[config.mk]
export PLATFORM = asap7
export DESIGN_NAME = cart_mem_arbiter
export DESIGN_NICKNAME = d
export VERILOG_FILES = /design/src/rtl/cart_mem_pkg.sv /design/src/rtl/mem_cycle_timer.sv /design/src/rtl/cart_mem_arbiter.sv
export SDC_FILE = /design/constraint.sdc
export NUM_CORES = 1
export LEC_CHECK = 0
export BUFFER_PORTS_ARGS = -buffer_cell BUFx2_ASAP7_75t_R
export CORE_ASPECT_RATIO = 1.1
export CORE_UTILIZATION = 40
export CORNER = TC
export CTS_BUF_LIST = BUFx8_ASAP7_75t_R
export DETAILED_ROUTE_END_ITERATION = 6
export GPL_ROUTABILITY_DRIVEN = 1
export PLACE_DENSITY = 0.79
export SETUP_SLACK_MARGIN = 40.0
export SYNTH_ARGS = -nofsm -noshare
export SYNTH_HDL_FRONTEND = slang
export SYNTH_SLANG_ARGS = --single-unit
[constraint.sdc]
# times in ps, capacitances in fF
create_clock -name CLK -period 260 [get_ports CLK]
set_input_delay 13 -clock CLK [delete_from_list [all_inputs] [get_ports CLK]]
set_output_delay 13 -clock CLK [all_outputs]
set_load 1 [all_outputs]
[src/rtl/cart_mem_pkg.sv]
// cart_mem_pkg: shared types and constants for the cartridge memory bus
// logic (arbiter, cycle timer, serial/EEPROM sequencers).
package cart_mem_pkg;

  localparam int ADDR_W      = 23;  // requester byte address
  localparam int CHIP_ADDR_W = 22;  // address pins on each chip
  localparam int DATA_W      = 8;
  localparam int RAM_SEL_BIT = 22;  // addr[22]=1 -> RAM, 0 -> ROM
  localparam int TIMER_W     = 4;
  localparam int STARVE_W    = 8;

  localparam int DEF_ACCESS_CYCLES = 3;
  localparam int DEF_AUX_STARVE    = 8;

  // Read-data registers come out of reset looking like an undriven bus.
  localparam logic [DATA_W-1:0] RDATA_RST = 8'hFF;

  typedef enum logic [2:0] {
    IDLE,
    SETUP,
    STROBE,
    HOLD,
    DONE
  } cart_mem_state_e;

endpackage

[src/rtl/mem_cycle_timer.sv]
// mem_cycle_timer: loadable down-counter with a zero flag.
//   CLK, RSTn  clock, async active-low reset (count resets to 0)
//   load       load load_val this cycle (wins over dec)
//   load_val   value to load
//   dec        decrement by one; ignored once the count is 0
//   zero       count == 0
module mem_cycle_timer #(
  parameter int W = 4
) (
  input  logic         CLK,
  input  logic         RSTn,
  input  logic         load,
  input  logic [W-1:0] load_val,
  input  logic         dec,
  output logic         zero
);

  logic [W-1:0] cnt_q, cnt_d;

  always_comb begin
    cnt_d = cnt_q;
    if (load)                  cnt_d = load_val;
    else if (dec && !zero)     cnt_d = cnt_q - 1'b1;
  end

  always_ff @(posedge CLK or negedge RSTn) begin
    if (!RSTn) cnt_q <= '0;
    else       cnt_q <= cnt_d;
  end

  assign zero = (cnt_q == '0);

endmodule

[src/rtl/cart_mem_arbiter.sv]
// cart_mem_arbiter: shares the cartridge ROM/RAM chip bus between the host
// mapper path and the aux loader/debug port. Each grant runs one byte cycle:
// SETUP (1) -> STROBE (ACCESS_CYCLES) -> HOLD (1) -> DONE (1, ack).
//   h_*/a_*     level requests held until ack; ack is a one-cycle pulse,
//               rdata is valid in the ack cycle and held until the next read
//   aux_en      0 blocks aux grants and holds the starvation count at 0
//   mem_*       chip address/data, rom/ram CE, OE and WE (all active-low
//               strobes); every chip-side output is registered
module cart_mem_arbiter
  import cart_mem_pkg::*;
#(
  parameter int ACCESS_CYCLES = DEF_ACCESS_CYCLES,  // 1..15
  parameter int AUX_STARVE    = DEF_AUX_STARVE      // 1..255
) (
  input  logic                   CLK,
  input  logic                   RSTn,
  input  logic                   aux_en,
  input  logic                   h_req,
  input  logic                   h_we,
  input  logic [ADDR_W-1:0]      h_addr,
  input  logic [DATA_W-1:0]      h_wdata,
  output logic                   h_ack,
  output logic [DATA_W-1:0]      h_rdata,
  input  logic                   a_req,
  input  logic                   a_we,
  input  logic [ADDR_W-1:0]      a_addr,
  input  logic [DATA_W-1:0]      a_wdata,
  output logic                   a_ack,
  output logic [DATA_W-1:0]      a_rdata,
  output logic [CHIP_ADDR_W-1:0] mem_addr,
  output logic [DATA_W-1:0]      mem_dq_o,
  output logic                   mem_dq_oe,
  input  logic [DATA_W-1:0]      mem_dq_i,
  output logic                   rom_ce_n,
  output logic                   ram_ce_n,
  output logic                   mem_oe_n,
  output logic                   mem_we_n
);

  cart_mem_state_e         state_q, state_d;
  logic [STARVE_W-1:0]     starve_cnt_q, starve_cnt_d;
  logic                    owner_aux_q, owner_aux_d;
  logic                    we_q, we_d;
  logic [CHIP_ADDR_W-1:0]  mem_addr_q, mem_addr_d;
  logic [DATA_W-1:0]       mem_dq_o_q, mem_dq_o_d;
  logic                    mem_dq_oe_q, mem_dq_oe_d;
  logic                    rom_ce_n_q, rom_ce_n_d;
  logic                    ram_ce_n_q, ram_ce_n_d;
  logic                    mem_oe_n_q, mem_oe_n_d;
  logic                    mem_we_n_q, mem_we_n_d;
  logic                    h_ack_q, h_ack_d;
  logic                    a_ack_q, a_ack_d;
  logic [DATA_W-1:0]       h_rdata_q, h_rdata_d;
  logic [DATA_W-1:0]       a_rdata_q, a_rdata_d;

  logic                    tmr_load, tmr_dec, tmr_zero;

  // Arbitration: host first, aux when it is the only requester or starved.
  logic              aux_elig, aux_wins, grant_aux, grant_any;
  logic [ADDR_W-1:0] g_addr;
  logic              g_we;
  logic [DATA_W-1:0] g_wdata;

  assign aux_elig  = a_req && aux_en;
  assign aux_wins  = aux_elig && (starve_cnt_q >= STARVE_W'(AUX_STARVE));
  assign grant_aux = aux_wins || (aux_elig && !h_req);
  assign grant_any = h_req || aux_elig;
  assign g_addr    = grant_aux ? a_addr  : h_addr;
  assign g_we      = grant_aux ? a_we    : h_we;
  assign g_wdata   = grant_aux ? a_wdata : h_wdata;

  mem_cycle_timer #(.W(TIMER_W)) u_timer (
    .CLK      (CLK),
    .RSTn     (RSTn),
    .load     (tmr_load),
    .load_val (TIMER_W'(ACCESS_CYCLES - 1)),
    .dec      (tmr_dec),
    .zero     (tmr_zero)
  );

  // Outputs are computed for the state being entered so they are registered
  // and line up exactly with that state's cycles.
  always_comb begin
    state_d     = state_q;
    owner_aux_d = owner_aux_q;
    we_d        = we_q;
    mem_addr_d  = mem_addr_q;
    mem_dq_o_d  = mem_dq_o_q;
    mem_dq_oe_d = mem_dq_oe_q;
    rom_ce_n_d  = rom_ce_n_q;
    ram_ce_n_d  = ram_ce_n_q;
    mem_oe_n_d  = mem_oe_n_q;
    mem_we_n_d  = mem_we_n_q;
    h_rdata_d   = h_rdata_q;
    a_rdata_d   = a_rdata_q;
    h_ack_d     = 1'b0;
    a_ack_d     = 1'b0;
    tmr_load    = 1'b0;
    tmr_dec     = 1'b0;
    // A waiting aux only accrues starvation while it is actually eligible.
    starve_cnt_d = aux_elig ? starve_cnt_q : '0;

    unique case (state_q)
      IDLE: begin
        if (grant_any) begin
          state_d     = SETUP;
          owner_aux_d = grant_aux;
          we_d        = g_we;
          mem_addr_d  = g_addr[CHIP_ADDR_W-1:0];
          mem_dq_o_d  = g_wdata;
          mem_dq_oe_d = g_we;
          ram_ce_n_d  = !g_addr[RAM_SEL_BIT];
          rom_ce_n_d  =  g_addr[RAM_SEL_BIT];
          if (grant_aux)
            starve_cnt_d = '0;
          else if (aux_elig && starve_cnt_q != '1)
            starve_cnt_d = starve_cnt_q + 1'b1;
        end
      end
      SETUP: begin
        state_d    = STROBE;
        tmr_load   = 1'b1;
        mem_oe_n_d = we_q;
        mem_we_n_d = !we_q;
      end
      STROBE: begin
        if (tmr_zero) begin
          state_d    = HOLD;
          mem_oe_n_d = 1'b1;
          mem_we_n_d = 1'b1;
          // Sample read data at the edge that closes the strobe.
          if (!we_q) begin
            if (owner_aux_q) a_rdata_d = mem_dq_i;
            else             h_rdata_d = mem_dq_i;
          end
        end else begin
          tmr_dec = 1'b1;
        end
      end
      HOLD: begin
        state_d     = DONE;
        rom_ce_n_d  = 1'b1;
        ram_ce_n_d  = 1'b1;
        mem_dq_oe_d = 1'b0;
        h_ack_d     = !owner_aux_q;
        a_ack_d     = owner_aux_q;
      end
      DONE: begin
        state_d = IDLE;
      end
      default: begin
        state_d = IDLE;
      end
    endcase
  end

  always_ff @(posedge CLK or negedge RSTn) begin
    if (!RSTn) begin
      state_q      <= IDLE;
      starve_cnt_q <= '0;
      owner_aux_q  <= 1'b0;
      we_q         <= 1'b0;
      mem_addr_q   <= '0;
      mem_dq_o_q   <= '0;
      mem_dq_oe_q  <= 1'b0;
      rom_ce_n_q   <= 1'b1;
      ram_ce_n_q   <= 1'b1;
      mem_oe_n_q   <= 1'b1;
      mem_we_n_q   <= 1'b1;
      h_ack_q      <= 1'b0;
      a_ack_q      <= 1'b0;
      h_rdata_q    <= RDATA_RST;
      a_rdata_q    <= RDATA_RST;
    end else begin
      state_q      <= state_d;
      starve_cnt_q <= starve_cnt_d;
      owner_aux_q  <= owner_aux_d;
      we_q         <= we_d;
      mem_addr_q   <= mem_addr_d;
      mem_dq_o_q   <= mem_dq_o_d;
      mem_dq_oe_q  <= mem_dq_oe_d;
      rom_ce_n_q   <= rom_ce_n_d;
      ram_ce_n_q   <= ram_ce_n_d;
      mem_oe_n_q   <= mem_oe_n_d;
      mem_we_n_q   <= mem_we_n_d;
      h_ack_q      <= h_ack_d;
      a_ack_q      <= a_ack_d;
      h_rdata_q    <= h_rdata_d;
      a_rdata_q    <= a_rdata_d;
    end
  end

  assign mem_addr  = mem_addr_q;
  assign mem_dq_o  = mem_dq_o_q;
  assign mem_dq_oe = mem_dq_oe_q;
  assign rom_ce_n  = rom_ce_n_q;
  assign ram_ce_n  = ram_ce_n_q;
  assign mem_oe_n  = mem_oe_n_q;
  assign mem_we_n  = mem_we_n_q;
  assign h_ack     = h_ack_q;
  assign a_ack     = a_ack_q;
  assign h_rdata   = h_rdata_q;
  assign a_rdata   = a_rdata_q;

endmodule

[asap7_excerpts/config.mk]
# From asap7/config.mk (excerpt)
# A value set with ?= is a default, which the design's own settings replace.
export DONT_USE_CELLS          = *x1p*_ASAP7* *xp*_ASAP7*
export DONT_USE_CELLS          += SDF* ICG*
export IO_PLACER_H             ?= M4
export IO_PLACER_V             ?= M5
export PLACE_DENSITY ?= 0.60
export MIN_ROUTING_LAYER       ?= M2
export MIN_CLK_ROUTING_LAYER   ?= M4
export MAX_ROUTING_LAYER       ?= M7
[asap7_excerpts/tech.lef]
# From asap7/lef/asap7_tech_1x_201209.lef (excerpt)
LAYER M2
  TYPE ROUTING ;
  DIRECTION HORIZONTAL ;
  WIDTH 0.018 ;
  PITCH 0.045 0.036 ;
END M2
LAYER M3
  TYPE ROUTING ;
  DIRECTION VERTICAL ;
  PITCH 0.036 ;
  WIDTH 0.018 ;
END M3
LAYER M4
  TYPE ROUTING ;
  DIRECTION HORIZONTAL ;
  PITCH 0.048 ;
  WIDTH 0.024 ;
END M4
LAYER M5
  TYPE ROUTING ;
  DIRECTION VERTICAL ;
  PITCH 0.048 ;
  WIDTH 0.024 ;
END M5
LAYER M6
  TYPE ROUTING ;
  DIRECTION HORIZONTAL ;
  PITCH 0.064 ;
  WIDTH 0.032 ;
END M6
LAYER M7
  TYPE ROUTING ;
  DIRECTION VERTICAL ;
  PITCH 0.064 ;
  WIDTH 0.032 ;
  TYPE ROUTING ;
  DIRECTION VERTICAL ;
END M7
# From asap7/lef/asap7sc7p5t_28_R_1x_220121a.lef (excerpt)
SITE asap7sc7p5t
  CLASS CORE ;
  SIZE 0.054 BY 0.270 ;
END asap7sc7p5t
[asap7_excerpts/setRC.tcl]
# From asap7/setRC.tcl (excerpt)
# Resistance in kohm and capacitance in fF, per um of wire. Final timing uses extracted values instead.
set_layer_rc -layer M2 -resistance 4.62311E-02 -capacitance 1.84542E-01
set_layer_rc -layer M3 -resistance 3.63251E-02 -capacitance 1.53955E-01
set_layer_rc -layer M4 -resistance 2.03083E-02 -capacitance 1.89434E-01
set_layer_rc -layer M5 -resistance 1.93005E-02 -capacitance 1.71593E-01
set_layer_rc -layer M6 -resistance 1.18619E-02 -capacitance 1.76146E-01
set_layer_rc -layer M7 -resistance 1.25311E-02 -capacitance 1.47030E-01
set_wire_rc -signal -resistance 3.23151E-02 -capacitance 1.73323E-01
set_wire_rc -clock -resistance 5.13971E-02 -capacitance 1.44549E-01
[asap7_excerpts/cells.lib]
/* An excerpt, not the whole library; the values are those that the flow read. Cells: for some kinds
   of gate, the type with the most total area after synthesis (run 1). It also covers part of the
   worst setup path after synthesis (run 1). Delay tables are given for some arcs of that path, cut
   to the rows and columns near its slews and loads. Where several tables fit an arc's edges, the
   slowest sets its delay; tables that set no delay on this path are left out. Further tables are
   examples, with their first few index points only. Units and nominal conditions, the same in each
   file, are given once. Other cells, attributes and tables are omitted. */
/* asap7/lib/NLDM/asap7sc7p5t_AO_RVT_TT_nldm_211120.lib.gz */
library (asap7sc7p5t_AO_RVT_TT_nldm_211120) {
  delay_model : table_lookup;
  capacitive_load_unit (1,ff);
  leakage_power_unit : "1pW";
  time_unit : "1ps";
  voltage_unit : "1V";
  input_threshold_pct_fall : 50;
  input_threshold_pct_rise : 50;
  nom_temperature : 25;
  nom_voltage : 0.7;
  output_threshold_pct_fall : 50;
  output_threshold_pct_rise : 50;
  slew_lower_threshold_pct_fall : 10;
  slew_lower_threshold_pct_rise : 10;
  slew_upper_threshold_pct_fall : 90;
  slew_upper_threshold_pct_rise : 90;
  operating_conditions (PVT_0P7V_25C) {
    process : 1;
    temperature : 25;
    voltage : 0.7;
  }
  lu_table_template (delay_template_7x7_x1) {
    variable_1 : input_net_transition;
    variable_2 : total_output_net_capacitance;
  }
  cell (AO21x2_ASAP7_75t_R) {
    area : 0.10206;
    pin (Y) {
      direction : output;
      function : "(A1 * A2) + (B)";
      max_capacitance : 92.16;
      timing () {
        related_pin : "B";
        timing_sense : positive_unate;
        timing_type : combinational;
        when : "(!A1 * A2)";
        cell_rise (delay_template_7x7_x1) {
          index_1 ("10, 20");
          index_2 ("1.44, 2.88, 5.76");
          values ( \
            "17.4474, 20.7418, 26.7015", \
            "20.6927, 23.9607, 29.9539" \
          );
        }
      }
    }
    pin (A1) {
      direction : input;
      capacitance : 0.556339;
      rise_capacitance : 0.556339;
      fall_capacitance : 0.548766;
    }
    pin (A2) {
      direction : input;
      capacitance : 0.5718;
      rise_capacitance : 0.5718;
      fall_capacitance : 0.571398;
    }
    pin (B) {
      direction : input;
      capacitance : 0.572446;
      rise_capacitance : 0.565206;
      fall_capacitance : 0.572446;
    }
  }
}
/* asap7/lib/NLDM/asap7sc7p5t_INVBUF_RVT_TT_nldm_220122.lib.gz */
library (asap7sc7p5t_INVBUF_RVT_TT_nldm_211120) {
  lu_table_template (delay_template_7x7_x1) {
    variable_1 : input_net_transition;
    variable_2 : total_output_net_capacitance;
  }
  cell (BUFx4f_ASAP7_75t_R) {
    area : 0.11664;
    pin (Y) {
      direction : output;
      function : "A";
      max_capacitance : 184.32;
      timing () {
        related_pin : "A";
        timing_sense : positive_unate;
        timing_type : combinational;
        cell_rise (delay_template_7x7_x1) {
          index_1 ("10, 20, 40");
          index_2 ("2.88, 5.76");
          values ( \
            "18.1406, 21.4667", \
            "21.4466, 24.7324", \
            "26.5543, 29.9432" \
          );
        }
      }
    }
    pin (A) {
      direction : input;
      capacitance : 1.00419;
      rise_capacitance : 1.00419;
      fall_capacitance : 1.00375;
    }
  }
}
/* asap7/lib/NLDM/asap7sc7p5t_OA_RVT_TT_nldm_211120.lib.gz */
library (asap7sc7p5t_OA_RVT_TT_nldm_211120) {
  cell (OA211x2_ASAP7_75t_R) {
    area : 0.11664;
    leakage_power () {
      value : 158.446;
    }
    pin (Y) {
      direction : output;
      function : "(A1 * B * C) + (A2 * B * C)";
      max_capacitance : 92.16;
    }
    pin (A1) {
      direction : input;
      capacitance : 0.488092;
      rise_capacitance : 0.483123;
      fall_capacitance : 0.488092;
    }
    pin (A2) {
      direction : input;
      capacitance : 0.516908;
      rise_capacitance : 0.516651;
      fall_capacitance : 0.516908;
    }
    pin (B) {
      direction : input;
      capacitance : 0.393812;
      rise_capacitance : 0.393812;
      fall_capacitance : 0.387549;
    }
    pin (C) {
      direction : input;
      capacitance : 0.404454;
      rise_capacitance : 0.404454;
      fall_capacitance : 0.395856;
    }
  }
}
/* asap7/lib/NLDM/asap7sc7p5t_SEQ_RVT_TT_nldm_220123.lib */
library (asap7sc7p5t_SEQ_RVT_TT_nldm_220123) {
  lu_table_template (delay_template_7x7) {
    variable_1 : input_net_transition;
    variable_2 : total_output_net_capacitance;
  }
  power_lut_template (passive_power_template_7x1) {
    variable_1 : input_transition_time;
  }
  cell (DFFASRHQNx1_ASAP7_75t_R) {
    area : 0.37908;
    leakage_power () {
      value : 288.555;
    }
    pin (QN) {
      direction : output;
      function : "IQN";
      max_capacitance : 46.08;
      timing () {
        related_pin : "CLK";
        timing_sense : non_unate;
        timing_type : rising_edge;
        cell_rise (delay_template_7x7) {
          index_1 ("5, 10, 20");
          index_2 ("2.88, 5.76");
          values ( \
            "65.0016, 79.1087", \
            "66.7304, 80.8384", \
            "70.0939, 84.197" \
          );
        }
      }
    }
    pin (CLK) {
      direction : input;
      capacitance : 0.462899;
      rise_capacitance : 0.462899;
      fall_capacitance : 0.461096;
      internal_power () {
        when : "(!D * !RESETN * !SETN * !QN)";
        rise_power (passive_power_template_7x1) {
          index_1 ("5, 10");
          values ( \
            "0.267014, 0.264108" \
          );
        }
      }
    }
    pin (D) {
      direction : input;
      capacitance : 0.561679;
      rise_capacitance : 0.561679;
      fall_capacitance : 0.558755;
    }
    pin (RESETN) {
      direction : input;
      capacitance : 0.73979;
      rise_capacitance : 0.73979;
      fall_capacitance : 0.737324;
    }
    pin (SETN) {
      direction : input;
      capacitance : 1.07945;
      rise_capacitance : 1.07724;
      fall_capacitance : 1.07945;
    }
    ff (IQN,IQNN) {
      clear : "!SETN";
      clocked_on : "CLK";
      next_state : "!D";
      preset : "!RESETN";
    }
  }
}
/* asap7/lib/NLDM/asap7sc7p5t_SIMPLE_RVT_TT_nldm_211120.lib.gz */
library (asap7sc7p5t_SIMPLE_RVT_TT_nldm_211120) {
  lu_table_template (delay_template_7x7_x1) {
    variable_1 : input_net_transition;
    variable_2 : total_output_net_capacitance;
  }
  power_lut_template (power_template_7x7_x1) {
    variable_1 : input_transition_time;
    variable_2 : total_output_net_capacitance;
  }
  cell (AND3x1_ASAP7_75t_R) {
    area : 0.08748;
    pin (Y) {
      direction : output;
      function : "(A * B * C)";
      max_capacitance : 46.08;
      timing () {
        related_pin : "A";
        timing_sense : positive_unate;
        timing_type : combinational;
        cell_rise (delay_template_7x7_x1) {
          index_1 ("20, 40, 80");
          index_2 ("1.44, 2.88");
          values ( \
            "29.7847, 36.242", \
            "34.7693, 41.3084", \
            "41.366, 47.9587" \
          );
        }
      }
    }
    pin (A) {
      direction : input;
      capacitance : 0.589755;
      rise_capacitance : 0.589102;
      fall_capacitance : 0.589755;
    }
    pin (B) {
      direction : input;
      capacitance : 0.553015;
      rise_capacitance : 0.553015;
      fall_capacitance : 0.541101;
    }
    pin (C) {
      direction : input;
      capacitance : 0.55229;
      rise_capacitance : 0.55229;
      fall_capacitance : 0.539277;
    }
  }
  cell (OR3x1_ASAP7_75t_R) {
    area : 0.08748;
    leakage_power () {
      value : 98.7865;
    }
    pin (Y) {
      direction : output;
      function : "(A) + (B) + (C)";
      max_capacitance : 46.08;
      internal_power () {
        related_pin : "C";
        rise_power (power_template_7x7_x1) {
          index_1 ("5, 10");
          index_2 ("0.72, 1.44");
          values ( \
            "0.0965984, 0.10064", \
            "0.0930368, 0.0970033" \
          );
        }
      }
    }
    pin (A) {
      direction : input;
      capacitance : 0.591509;
      rise_capacitance : 0.591509;
      fall_capacitance : 0.589412;
    }
    pin (B) {
      direction : input;
      capacitance : 0.553062;
      rise_capacitance : 0.541743;
      fall_capacitance : 0.553062;
    }
    pin (C) {
      direction : input;
      capacitance : 0.553348;
      rise_capacitance : 0.540973;
      fall_capacitance : 0.553348;
    }
  }
}
======== Word-level counts from Yosys, hierarchy flattened ========
Index checks and enable logic that the tools add are counted.
word-level totals
  bits in registers ....................... 70
  input bits .............................. 77
  output and inout bits ................... 53
cells by class
  $add $sub $neg .......................... 2
  magnitude comparators ................... 1
  equal/unequal tests ..................... 6
  multiplexer cells ....................... 27
  bitwise operators ....................... 2
  reductions and logical operators ........ 23
operator list
  cell                                                                number
  2-to-1 mux 8 bit                                                    6
  2-to-1 mux 23 bit                                                   1
  case mux 3 bit (4 select lines)                                     1
  2-to-1 mux 1 bit                                                    10
  case mux 1 bit (2 select lines)                                     5
  adder 8 x 1 -> 8 bit (second input constant)                        1
  greater-or-equal comparator 8 x 4 -> 1 bit (second input constant)  1
  2-to-1 mux 4 bit                                                    2
  inequality test 8 bit (second input constant)                       1
  AND reduction 2 bit                                                 4
  AND reduction 4 bit                                                 2
  == test 3 x 2 -> 1 bit (second input constant)                      2
  2-to-1 mux 3 bit                                                    2
  nonzero test 2 bit                                                  3
  logical AND 1 bit                                                   5
  logical NOT 1 bit                                                   5
  logical NOT 4 bit                                                   1
  subtractor 4 x 1 -> 4 bit (second input constant)                   1
  == test 3 x 1 -> 1 bit (second input constant)                      1
  logical NOT 3 bit                                                   1
  logical OR 1 bit                                                    2
  inequality test 2 x 1 -> 1 bit (second input constant)              1
  inequality test 2 bit (second input constant)                       1
  NOT 1 bit                                                           2

======== Logic depth before layout (Yosys ltp) ========
Gate-level depths: netlist (run 1).
  depth in word-level cells ............... 7
  depth in mapped cells ................... 6
  gate-level depth less buffers ........... 4

======== Hierarchy ========
From an unflattened synthesis (run 1), not the netlist that was laid out.
unflattened totals
  cell total of the unflattened synthesis .. 364
  area total of the unflattened synthesis .. 51.599 um2
modules (own cells, without submodules)
  module            instances  cells an instance  area each (um2)  sequential area each (um2)
  cart_mem_arbiter  1          338                47.866           25.019
  mem_cycle_timer   1          26                 3.732            1.516

======== Worst setup path after synthesis (run 1) ========
Ideal clock, no wire load.
  kind .................................... register to register
  from .................................... reg u_timer.cnt_q[0]
  to ...................................... reg a_rdata_q[6], in the netlist a_rdata[6]
  arrival time ............................ 229.4 ps
  data required time ...................... 241.1 ps
  path slack .............................. 11.7 ps
  cell stages (with the launch flop) ...... 6
  buffers on the path ..................... 1
  clock period less this slack ............ 248.3 ps
  cells stage by stage .................... DFFASRHQNx1 -> AND3x1 -> AND5x2 -> BUFx4f -> AND3x1 -> AO21x2
between the ends
  cells in the longest elaborated chain, start to end .. 2
ends and longest elaborated chain
  item                                  line                     source
  start, declared                       mem_cycle_timer.sv:18    logic [W-1:0] cnt_q, cnt_d;
  start signal, assigned                mem_cycle_timer.sv:28    else cnt_q <= cnt_d;
  logical NOT 4 bit                     mem_cycle_timer.sv:31    assign zero = (cnt_q == '0);
  AND reduction 4 bit (no source line)  n/a
  end signal, assigned                  cart_mem_arbiter.sv:189  a_rdata_q <= a_rdata_d;
  end, declared                         cart_mem_arbiter.sv:54   logic [DATA_W-1:0] a_rdata_q, a_rdata_d;
Every way passes these cells.
A chain may end at the register's enable or synchronous reset.

======== Worst setup path in the final report (run 1) ========
  from .................................... reg starve_cnt_q[6]
  to ...................................... reg mem_addr_q[10], in the netlist mem_addr[10]
between the ends
  cells in the longest elaborated chain, start to end .. 4
ends and longest elaborated chain
  item                                        line                     source
  start, declared                             cart_mem_arbiter.sv:41   logic [STARVE_W-1:0] starve_cnt_q, starve_cnt_d;
  start signal, assigned                      cart_mem_arbiter.sv:176  starve_cnt_q <= starve_cnt_d;
  greater-or-equal comparator 8 x 4 -> 1 bit  cart_mem_arbiter.sv:65   assign aux_wins = aux_elig && (starve_cnt_q >= STARVE_W'(AUX_STARVE));
  logical AND 1 bit                           cart_mem_arbiter.sv:65
  logical OR 1 bit                            cart_mem_arbiter.sv:66   assign grant_aux = aux_wins || (aux_elig && !h_req);
  2-to-1 mux 23 bit                           cart_mem_arbiter.sv:68   assign g_addr = grant_aux ? a_addr : h_addr;
  end signal, assigned                        cart_mem_arbiter.sv:179  mem_addr_q <= mem_addr_d;
  end, declared                               cart_mem_arbiter.sv:44   logic [CHIP_ADDR_W-1:0] mem_addr_q, mem_addr_d;
Every way passes these cells.

======== Use of the excerpt's cells after synthesis (run 1) ========
instances and area
  cell type                      number  area (um2)
  DFFASRHQNx1                    70      26.536
  OR3x1                          70      6.124
  OA211x2                        35      4.082
  AND3x1                         17      1.487
  AO21x2                         10      1.021
  BUFx4f                         1       0.117
  types not in the excerpt (23)  147     12.014
  all cells                      350     51.380

======== Cell delays on the worst setup path before layout (run 1) ========
Ideal clock, no wire load.
launch
  kind .................................... register to register
  launch clock arrival .................... 0.0 ps
arcs
  cell type    timing arc  edge in and out  slew at the input (ps)  load capacitance (fF)  arc delay (ps)
  DFFASRHQNx1  CLK->QN     rise->rise       0.0                     4.14                   69.5
  AND3x1       A->Y        rise->rise       49.8                    2.32                   40.4
  AND5x2       E->Y        rise->rise       26.9                    4.75                   51.5
  BUFx4f       A->Y        rise->rise       31.2                    5.54                   27.4
  AND3x1       C->Y        rise->rise       16.7                    0.57                   24.7
  AO21x2       B->Y        rise->rise       12.0                    0.56                   16.1
end of the path
  arrival time ............................ 229.4 ps
  data required time ...................... 241.1 ps
  path slack .............................. 11.7 ps

==> out/qor.txt, run 1 <==
Die ar. = 178 um2
Total global routing track utilization = 8.63%
Ant. Diodes = 0
TritonCTS Buffers = 9
Sinks on the clock net = 70
Startpoint types = register
Detail Route Antenna Nets = 0
Synth top area cells = DFFASRHQNx1 (52%), OR3x1 (12%), OA211x2 (7.9%), INVx1 (5.4%), AND3x1 (2.9%)
Skew final = 3.49 ps
Min-Delay Path Class = primary input to register
Clock root buffer = BUFx8
MaxCap Viol Count = 0
Final GP Congestion = 0.580
Routed Wire Length = 1280 um
Reg2reg setup slack = 21 ps
CP startpoint = starve_cnt_q[6]
Die Y = 13.9 um
Asr flop ratio synth = 100%
LEAKAGE = 0.0544 uW
Synth Register Bits = 70
R2R Path Start = starve_cnt_q[6]
Max_slew headroom = 53.3%
Filler cells = 599
Clock tree buffer depth = 2
Mapped Avg Cell Area = 0.147 um2
Maximum vdd ir drop = 12,400 uV
Final setup vio count = 0
Fmax = 4.18 GHz
Core Footprint = 125 um2
Vias per inst = 6.44
Ports = 130
Hold Vio Cnt, Final = 0
Placed standard-cell area = 65.8 um2
Critical R2R Capture = mem_addr[10]
Final period utilization = 92.0%
Worst EP arrival = 286 ps
Post-layout nets = 677
Multi-input gate area = 20.3 um2
Worst Reg-to-Reg Cells = 5
Vias in the first global route = 4,192
Ratio of cells with drive above 1 in the final layout = 46.8%
Layout Cell Area excl Fill = 72.5 um2
Synth cell types = 29
Largest net degree at the start of global routing = 67
Die width = 12.8 um
Clock latency on the worst-skew pair = 54 ps
P&R area growth vs syn = 41.1%
Global-route wire length before repair = 2000 um
Most used DFF post-synth = DFFASRHQNx1
Yosys warnings = 1
Port-buffer cells = 129
1st-iter DRT viols = 144
Slew Limit Fails = 0
Most common library cells after synthesis = DFFASRHQNx1 (70), OR3x1 (70), INVx1 (63)
DR vias = 4,451
Clock transition at path regs = 16 ps
Synth area leader = DFFASRHQNx1
Overall Power = 1580 uW
Standard-cell rows = 43
Grt total ovfl = 0
Tightest Pin Transition = 149 ps
Seq/Total Area, Yosys = 51.6%
Cell Area, Synth = 51.4 um2
DR WL/cell = 1.86 um
1st-pass router iterations = 4
Final min period = 239 ps
CP max FO = 16
Critical Path Sink Type = register
Post-Syn Instances = 350
CTS tree = done
RSZ-0062 raised after global routing = true
Hpwl dp = 910 um
Reg area = 26.5 um2
PwrDens = 21,800 nW/um2
Top cell type's share of synthesized area = 51.6%
Data required time of the worst path = 307 ps
CP endpoint = mem_addr[10]
Crit Path Class = register to register
H-tree levels = 3
Initial Utilization = 41.2%
Status = finished, final reports clean
Number of remaining DRC errors = 0
metal layers:
metal / routed length [um] / part of all wire, % / global-route usage [%] / up-vias
M7: 0 / 0 / 0 / -
M1: - / - / - / 1619
M4: 134 / 10 / 2.06 / 114
M3: 636 / 50 / 17.3 / 368
M5: 120 / 9.4 / 5.38 / 0
M2: 390 / 30 / 17.8 / 2350
M6: 0 / 0 / 0 / 0
cell families (layout without fill, tap and decap cells):
logic type      Yosys count  in the layout  synth area share, %
simple gates            124            126                 22.4
buf+inv                  83            267                 10.0
flops                    70             70                 51.6
compound gates           68             68                 14.6
xor+xnor                  4              4                 1.25
other cells               1             70               0.0851
power breakdown:
part / internal, uW / switching (uW) / total, uW
clock: 127 / 121 / 248
combinational: 423 / 377 / 800
sequential: 482 / 48.9 / 531
worst max-delay path, stage by stage, from the launching register on:
cell         delay [ps]
DFFASRHQNx1          63
AND4x1               40
AOI21x1              26
BUFx6f               33
OR3x1                31
OA211x2              37
cell type report:
cell class | instances | area share (%)
Sequential cell | 70 | 36.6
Multi-Input combinational cell | 198 | 28.0
Timing Repair Buffer | 188 | 20.9
Tie cell | 70 | 4.22
Inverter | 63 | 3.92
Tap cell | 86 | 3.46
Clock buffer | 9 | 2.17
Clock inverter | 7 | 0.684
sequential cells by signal, summed over array words and instances (netlist names):
name and count:
a_rdata 8, ram_ce_n 1, rom_ce_n 1, owner_aux_q 1, mem_dq_oe 1, mem_addr 22
starve_cnt_q 8, a_ack 1, state_q 3, u_timer.cnt_q 4, h_rdata 8, mem_oe_n 1
mem_dq_o 8, mem_we_n 1, we_q 1, h_ack 1
through the flow:
stage               utilization (%)  setup TNS, ps  hold WS, ps  worst slack, ps  cells
global placement               52.7              0         9.07             5.58    629
floorplan                         -              0        -13.7             15.5    419
finish                         58.1              0         2.81             20.8    691
detailed placement             52.7          -3.90         9.30            -1.77    629
global route                   58.1              0         1.27             12.9    691
CTS                            57.3              0         1.50             20.9    684
what timing repair did:
item / 4_1_cts / 5_1_grt
endpoints found under the hold margin: 63 / 0
cloned: 3 / 2
hold buffers: 14 / 0
pin swaps: 11 / 14
setup buffers: 22 / 5
setup endpoints to repair: 55 / 62
gates resized for setup: 8 / 12
cell usage in the layout (no fill, tap or decap), drive strengths merged, types with 7 or more instances in the layout:
master	n
AND2	9
AND3	18
AO21	18
BUF	197
DFFASRHQN	70
INV	70
NAND2	9
NOR2	7
OA21	8
OA211	35
OR3	70
TIEHI	70
worst min-delay path by stage:
| stage | start | end | slack [ps] | depth (start not counted) |
|---|---|---|---|---|
| detailed placement | RSTn | mem_addr[11] | 9 | 1 |
| finish | mem_dq_i[0] | a_rdata[0] | 3 | 3 |
| global placement | RSTn | mem_addr[8] | 9 | 1 |
| floorplan | RSTn | a_rdata[0] | -14 | 0 |
| global route | mem_dq_i[0] | h_rdata[0] | 1 | 3 |
| CTS | h_addr[22] | ram_ce_n | 2 | 4 |
Power figures use the tool's default switching activity.
==> run 2, diff against run 1 <==
--- a/config.mk
+++ b/config.mk
@@ -12,6 +12,7 @@
 export CTS_BUF_LIST = BUFx8_ASAP7_75t_R
 export DETAILED_ROUTE_END_ITERATION = 6
 export GPL_ROUTABILITY_DRIVEN = 1
+export MAX_ROUTING_LAYER = M5
 export PLACE_DENSITY = 0.79
 export SETUP_SLACK_MARGIN = 40.0
 export SYNTH_ARGS = -nofsm -noshare
==> run 2 against run 1 <==
Non-clock buffer count unchanged; sequential power about the same; clock skew down 0.19 ps; cell count down 0.14%; largest cell class unchanged.
==> out/qor.txt, run 2 (synthesized netlist as in run 1, its figures left out) <==
Worst Reg-to-Reg Cells = 6 (was 5)
Vias per inst = 6.52 (was 6.44)
Startpoint types = register (unchanged)
DR WL/cell = 1.90 um (was 1.86 um)
Ratio of cells with drive above 1 in the final layout = 46.7% (was 46.8%)
Routed Wire Length = 1310 um (was 1280 um)
Status = finished, final reports clean (unchanged)
MaxCap Viol Count = 0 (unchanged)
Placed standard-cell area = 65.1 um2 (was 65.8 um2)
Hold Crit Start = h_addr[22] (was mem_dq_i[0])
Filler cells = 578 (was 599)
Grt total ovfl = 0 (unchanged)
Maximum vdd ir drop = 12,600 uV (was 12,400 uV)
Sw Ratio = 33.6% (was 34.6%)
Clk network pwr share = 15.2% (was 15.7%)
Largest net degree at the start of global routing = 71 (was 67)
Initial Utilization = 41.2% (unchanged)
Hpwl dp = 892 um (was 910 um)
R2R Path Start = state_q[0] (was starve_cnt_q[6])
Critical Path Sink Type = register (unchanged)
Most common cell after layout, fill and taps aside = BUFx2 (unchanged)
Final setup vio count = 0 (unchanged)
NetSw = 556 uW (was 546 uW)
Sinks on the clock net = 70 (unchanged)
Cell-internal power = 1100 uW (was 1030 uW)
Clock tree buffer depth = 2 (unchanged)
H-tree levels = 3 (unchanged)
Crit Path Class = register to register (unchanged)
Total global routing track utilization = 11.3% (was 8.63%)
Share of power burned in registers = 32.2% (was 33.6%)
Port-buffer cells = 129 (unchanged)
PwrDens = 22,400 nW/um2 (was 21,800 nW/um2)
Data required time of the worst path = 308 ps (was 307 ps)
DR vias = 4,500 (was 4,451)
Die Y = 13.9 um (unchanged)
Vias in the first global route = 4,122 (was 4,192)
Ports = 130 (unchanged)
Min-Delay Path Class = primary input to register (unchanged)
Clock transition at path regs = 15 ps (was 16 ps)
CTS tree = done (unchanged)
Hold Path Depth = 4 (was 3)
Worst Hold Path EP = ram_ce_n (was a_rdata[0])
Fmax = 4.20 GHz (was 4.18 GHz)
LEAKAGE = 0.0577 uW (was 0.0544 uW)
Core Footprint = 125 um2 (unchanged)
Combinational power share = 52.6% (was 50.7%)
Final GP Congestion = 0.630 (was 0.580)
TritonCTS Buffers = 9 (unchanged)
Number of remaining DRC errors = 0 (unchanged)
Final period utilization = 91.7% (was 92.0%)
Tightest Pin Transition = 165 ps (was 149 ps)
P&R area growth vs syn = 43.6% (was 41.1%)
Post-layout nets = 676 (was 677)
Ant. Diodes = 0 (unchanged)
1st-pass router iterations = 6 (was 4)
Reg2reg setup slack = 22 ps (was 21 ps)
Global-route wire length before repair = 2000 um (about the same)
Commonest non-fill, non-tap cells in the layout = BUFx2 (142), DFFASRHQNx1 (70), TIEHIx1 (70) (was BUFx2 (144), OR3x1 (70), DFFASRHQNx1 (70), TIEHIx1 (70), INVx1 (60))
Fin Setup TNS = 0 ps (unchanged)
Final min period = 238 ps (was 239 ps)
Die width = 12.8 um (unchanged)
Max_slew headroom = 48.3% (was 53.3%)
Clock root buffer = BUFx8 (unchanged)
Clock latency on the worst-skew pair = 53 ps (was 54 ps)
Standard-cell rows = 43 (unchanged)
RSZ-0062 raised after global routing = true (unchanged)
1st-iter DRT viols = 123 (was 144)
Detail Route Antenna Nets = 0 (unchanged)
Worst EP arrival = 286 ps (about the same)
CP max FO = 10 (was 16)
Layout Cell Area excl Fill = 73.8 um2 (was 72.5 um2)
Critical R2R Capture = mem_addr[1] (was mem_addr[10])
Slew Limit Fails = 0 (unchanged)
Die ar. = 178 um2 (unchanged)
Skew final = 3.30 ps (was 3.49 ps)
Max FFs per register = 22 (unchanged)
Hold Vio Cnt, Final = 0 (unchanged)
run 2: per-layer routing:
layer  wire [um]  vias up  part of all wire, %  track usage [%]
M4           140      111                   11             2.39
M5           111        0                  8.4             5.04
M2           416     2381                   32             18.3
M3           646      392                   49             17.0
M6             0        0                    0                -
M7             0        -                    0                -
M1             -     1616                    -                -
run 2: what timing repair did:
item                       in CTS  in global routing
setup buffers                  21                  6
setup endpoints to repair      54                 58
hold endpoints to repair       67                  5
cloned                          6                  4
hold buffers                   11                  2
pin swaps                      10                 15
resized for setup              33                 16
run 2: final cells by class:
type | instances | area (um2) | share of cell area [%]
clock buffers | 10 | 1.75 | 2.37
clock inverters | 6 | 0.350 | 0.474
inverters | 63 | 2.78 | 3.77
multi-input cells | 197 | 20.2 | 27.3
flip-flops and latches | 70 | 26.5 | 36.0
well taps | 86 | 2.51 | 3.40
tie cells | 70 | 3.06 | 4.15
repair buffers | 188 | 16.6 | 22.5
run 2: how the worst max path moves through the flow:
stage / from / to / slack, ps
4_1_cts: state_q[2] / h_rdata[3] / 22
3_3_place_gp: state_q[0] / a_rdata[3] / 9
2_1_floorplan: state_q[1] / mem_dq_o[0] / 16
6_report: state_q[0] / mem_addr[1] / 22
5_1_grt: state_q[0] / mem_addr[8] / 17
3_5_place_dp: state_q[0] / a_rdata[7] / 3
run 2: power groups by stage:
stage / Combinational, uW / Sequential (uW) / Clock (uW)
finish: 871 / 533 / 252
global route: 908 / 538 / 265
CTS: 806 / 533 / 253
detailed placement: 700 / 547 / 0
global placement: 692 / 544 / 0
floorplan: 545 / 541 / 0
run 2: critical path: stages, from the launching register on:
cell,delay [ps]
DFFASRHQNx1,66
AND3x4,35
NAND2x2,14
BUFx6f,27
BUFx12f,23
OR3x1,29
OA211x2,36
run 2: stage by stage:
step / cells / total power, uW / utilization, % / setup slack, ps / hold WS [ps]
after global routing: 690 / 1710 / 59.1 / 17.2 / 1.84
final: 690 / 1660 / 59.1 / 21.7 / 2.31
after detailed placement: 624 / 1250 / 52.2 / 3.40 / 42.4
after floorplan: 419 / 1090 / - / 15.5 / -13.7
after global placement: 624 / 1240 / 52.2 / 8.92 / 42.5
after CTS: 678 / 1590 / 57.5 / 21.6 / 0.258
==> run 3, diff against run 2 <==
--- a/config.mk
+++ b/config.mk
@@ -7,13 +7,14 @@
 export LEC_CHECK = 0
 export BUFFER_PORTS_ARGS = -buffer_cell BUFx2_ASAP7_75t_R
 export CORE_ASPECT_RATIO = 1.1
-export CORE_UTILIZATION = 40
+export CORE_UTILIZATION = 48
 export CORNER = TC
 export CTS_BUF_LIST = BUFx8_ASAP7_75t_R
 export DETAILED_ROUTE_END_ITERATION = 6
 export GPL_ROUTABILITY_DRIVEN = 1
+export HOLD_SLACK_MARGIN = 10.0
 export MAX_ROUTING_LAYER = M5
-export PLACE_DENSITY = 0.79
+export PLACE_DENSITY = 0.9
 export SETUP_SLACK_MARGIN = 40.0
 export SYNTH_ARGS = -nofsm -noshare
 export SYNTH_HDL_FRONTEND = slang
==> run 3 against run 2 <==
Design area shrank 1.1%; flip-flop and latch count stayed put; wire length grew 1.4%; critical endpoint is now mem_addr[9]; cell count down 0.29%; via count shrank 0.24%.
==> out/qor.txt, run 3 (synthesized netlist as in run 1, its figures left out) <==
Status = finished, final reports clean (unchanged)
Vias per inst = 6.52 (about the same)
Ant. Diodes = 0 (unchanged)
CP max FO = 8 (was 10)
Cell-internal power = 1070 uW (was 1100 uW)
Total global routing track utilization = 14.0% (was 11.3%)
Die width = 11.9 um (was 12.8 um)
Slowest CP cell = DFFASRHQNx1 (unchanged)
Ratio of cells with drive above 1 in the final layout = 46.4% (was 46.7%)
DR vias = 4,489 (was 4,500)
Crit path largest cell delay = 64 ps (was 66 ps)
M3 WL post-DR = 684 um (was 646 um)
Worst EP arrival = 292 ps (was 286 ps)
Final period utilization = 94.2% (was 91.7%)
Max_slew headroom = 75.6% (was 48.3%)
Crit path cell chain = AND4x1 -> AOI21x1 -> BUFx3 -> OR3x1 -> OA211x2 (was AND3x4 -> NAND2x2 -> BUFx6f -> BUFx12f -> OR3x1 -> OA211x2)
P&R area growth vs syn = 42.1% (was 43.6%)
Routed wl M4 = 164 um (was 140 um)
1st-iter DRT viols = 111 (was 123)
Clock root buffer = BUFx8 (unchanged)
Final hold slack = 10.8 ps (was 2.31 ps)
Final setup vio count = 0 (unchanged)
Die ar. = 152 um2 (was 178 um2)
NetSw = 540 uW (was 556 uW)
Number of remaining DRC errors = 0 (unchanged)
Final Util = 70.5% (was 59.1%)
Reg2reg setup slack = 15 ps (was 22 ps)
Post-layout nets = 683 (was 676)
Data required time of the worst path = 307 ps (was 308 ps)
Global-route wire length before repair = 2090 um (was 2000 um)
Clock tree buffer depth = 2 (unchanged)
TritonCTS Buffers = 9 (unchanged)
Vias in the first global route = 4,305 (was 4,122)
RSZ-0062 raised after global routing = true (unchanged)
PwrDens = 22,100 nW/um2 (was 22,400 nW/um2)
Max FFs per register = 22 (unchanged)
Tightest Pin Transition = 78.0 ps (was 165 ps)
Slew Limit Fails = 0 (unchanged)
Largest net degree at the start of global routing = 37 (was 71)
Min-Delay Path Class = primary input to register (unchanged)
Critical Path Sink Type = register (unchanged)
M2 WL = 368 um (was 416 um)
Clock latency on the worst-skew pair = 53 ps (about the same)
Final GP Congestion = 0.594 (was 0.630)
Hpwl dp = 942 um (was 892 um)
Combinational power share = 51.0% (was 52.6%)
Fin Setup TNS = 0 ps (unchanged)
Overall Power = 1610 uW (was 1660 uW)
Fmax = 4.08 GHz (was 4.20 GHz)
Ports = 130 (unchanged)
CTS tree = done (unchanged)
Worst path bufs/invs = 1 (was 2)
Clk network pwr share = 15.9% (was 15.2%)
Highest Signal Layer = M5 (unchanged)
Sinks on the clock net = 70 (unchanged)
Top delay family on crit path = simple AND/OR/NAND/NOR gates (unchanged)
Port-buffer cells = 129 (unchanged)
Commonest non-fill, non-tap cells in the layout = BUFx2 (150), OR3x1 (70), DFFASRHQNx1 (70), TIEHIx1 (70), INVx1 (65) (was BUFx2 (142), DFFASRHQNx1 (70), TIEHIx1 (70))
Maximum vdd ir drop = 10,100 uV (was 12,600 uV)
LEAKAGE = 0.0562 uW (was 0.0577 uW)
Detail Route Antenna Nets = 0 (unchanged)
Grt total ovfl = 0 (unchanged)
H-tree levels = 3 (unchanged)
Sw Ratio = 33.5% (was 33.6%)
Clock transition at path regs = 15 ps (about the same)
Skew final = 3.18 ps (was 3.30 ps)
Layout Cell Area excl Fill = 73.0 um2 (was 73.8 um2)
Initial Utilization = 49.6% (was 41.2%)
Startpoint types = register (unchanged)
Final min period = 245 ps (was 238 ps)
Placed standard-cell area = 66.6 um2 (was 65.1 um2)
Die Y = 12.9 um (was 13.9 um)
Most common cell after layout, fill and taps aside = BUFx2 (unchanged)
MaxCap Viol Count = 0 (unchanged)
1st-pass router iterations = 4 (was 6)
Core Footprint = 103 um2 (was 125 um2)
DR WL/cell = 1.94 um (was 1.90 um)
Share of power burned in registers = 33.1% (was 32.2%)
Routed Wire Length = 1330 um (was 1310 um)
Hold Vio Cnt, Final = 0 (unchanged)
Crit Path Class = register to register (unchanged)
Standard-cell rows = 39 (was 43)
==> run 3: cell count changes in the layout (fill, tap and decap cells not counted), moves of 3 or more <==
cell / delta
BUFx3: +11
BUFx2: +8
BUFx6f: -6
BUFx12f: -5
INVx3: -3
==> run 3: power by group through the flow <==
stage / sequential (uW) / clock, uW / combinational, uW
final: 534 / 257 / 824
after floorplan: 541 / 0 / 545
after global placement: 541 / 0 / 716
after detailed placement: 543 / 0 / 728
after CTS: 534 / 256 / 809
after global routing: 540 / 268 / 860
==> run 3: worst register-to-register path: cells and delay by family (launching register included) <==
family / cells / stage delay (ps)
AND/OR/NAND/NOR: 2 / 73
AO/OA/AOI/OAI: 2 / 65
flip-flops: 1 / 64
buffers and inverters: 1 / 36
==> run 3: area by class of cell <==
class                      instances  area, um2
multi-input combinational        196       19.9
sequential                        70       26.5
tie                               70       3.06
fill                             461       30.5
inverter                          63       2.77
tap                               78       2.27
timing repair buffer             196       16.3
clock inverter                     4      0.190
clock buffer                      11       1.92
==> run 3: final timing paths <==
kind / from / end / cells past startpoint
min: a_addr[0] / mem_addr[0] / 3
min reg2reg: owner_aux_q / a_ack / 1
min in group asynchronous: RSTn / u_timer.cnt_q[3] / 4
max: starve_cnt_q[6] / mem_addr[9] / 5
max reg2reg: starve_cnt_q[6] / mem_addr[9] / 5
max in group asynchronous: RSTn / a_rdata[1] / 4
==> run 3: per-stage QoR <==
step | setup WS (ps) | std cells
CTS | 20.9 | 683
finish | 15.1 | 688
global route | 10.4 | 688
global placement | 17.4 | 630
detailed placement | 13.5 | 630
floorplan | 15.5 | 419
==> run 3: repair_timing <==
| item | 4_1_cts | 5_1_grt |
|---|---|---|
| pin swaps | 23 | 41 |
| hold buffers | 21 | 0 |
| endpoints found under the hold margin | 33 | 0 |
| gates cloned | 2 | 1 |
| setup endpoints to repair | 56 | 59 |
| gates resized for setup | 18 | 1 |
| setup buffers | 15 | 4 |
==> run 3: routing by layer <==
metal,GRT usage [%],vias up
M1,-,1625
M2,21.9,2308
M3,22.6,426
M4,2.76,130
M5,5.58,0
M6,-,0
M7,-,-
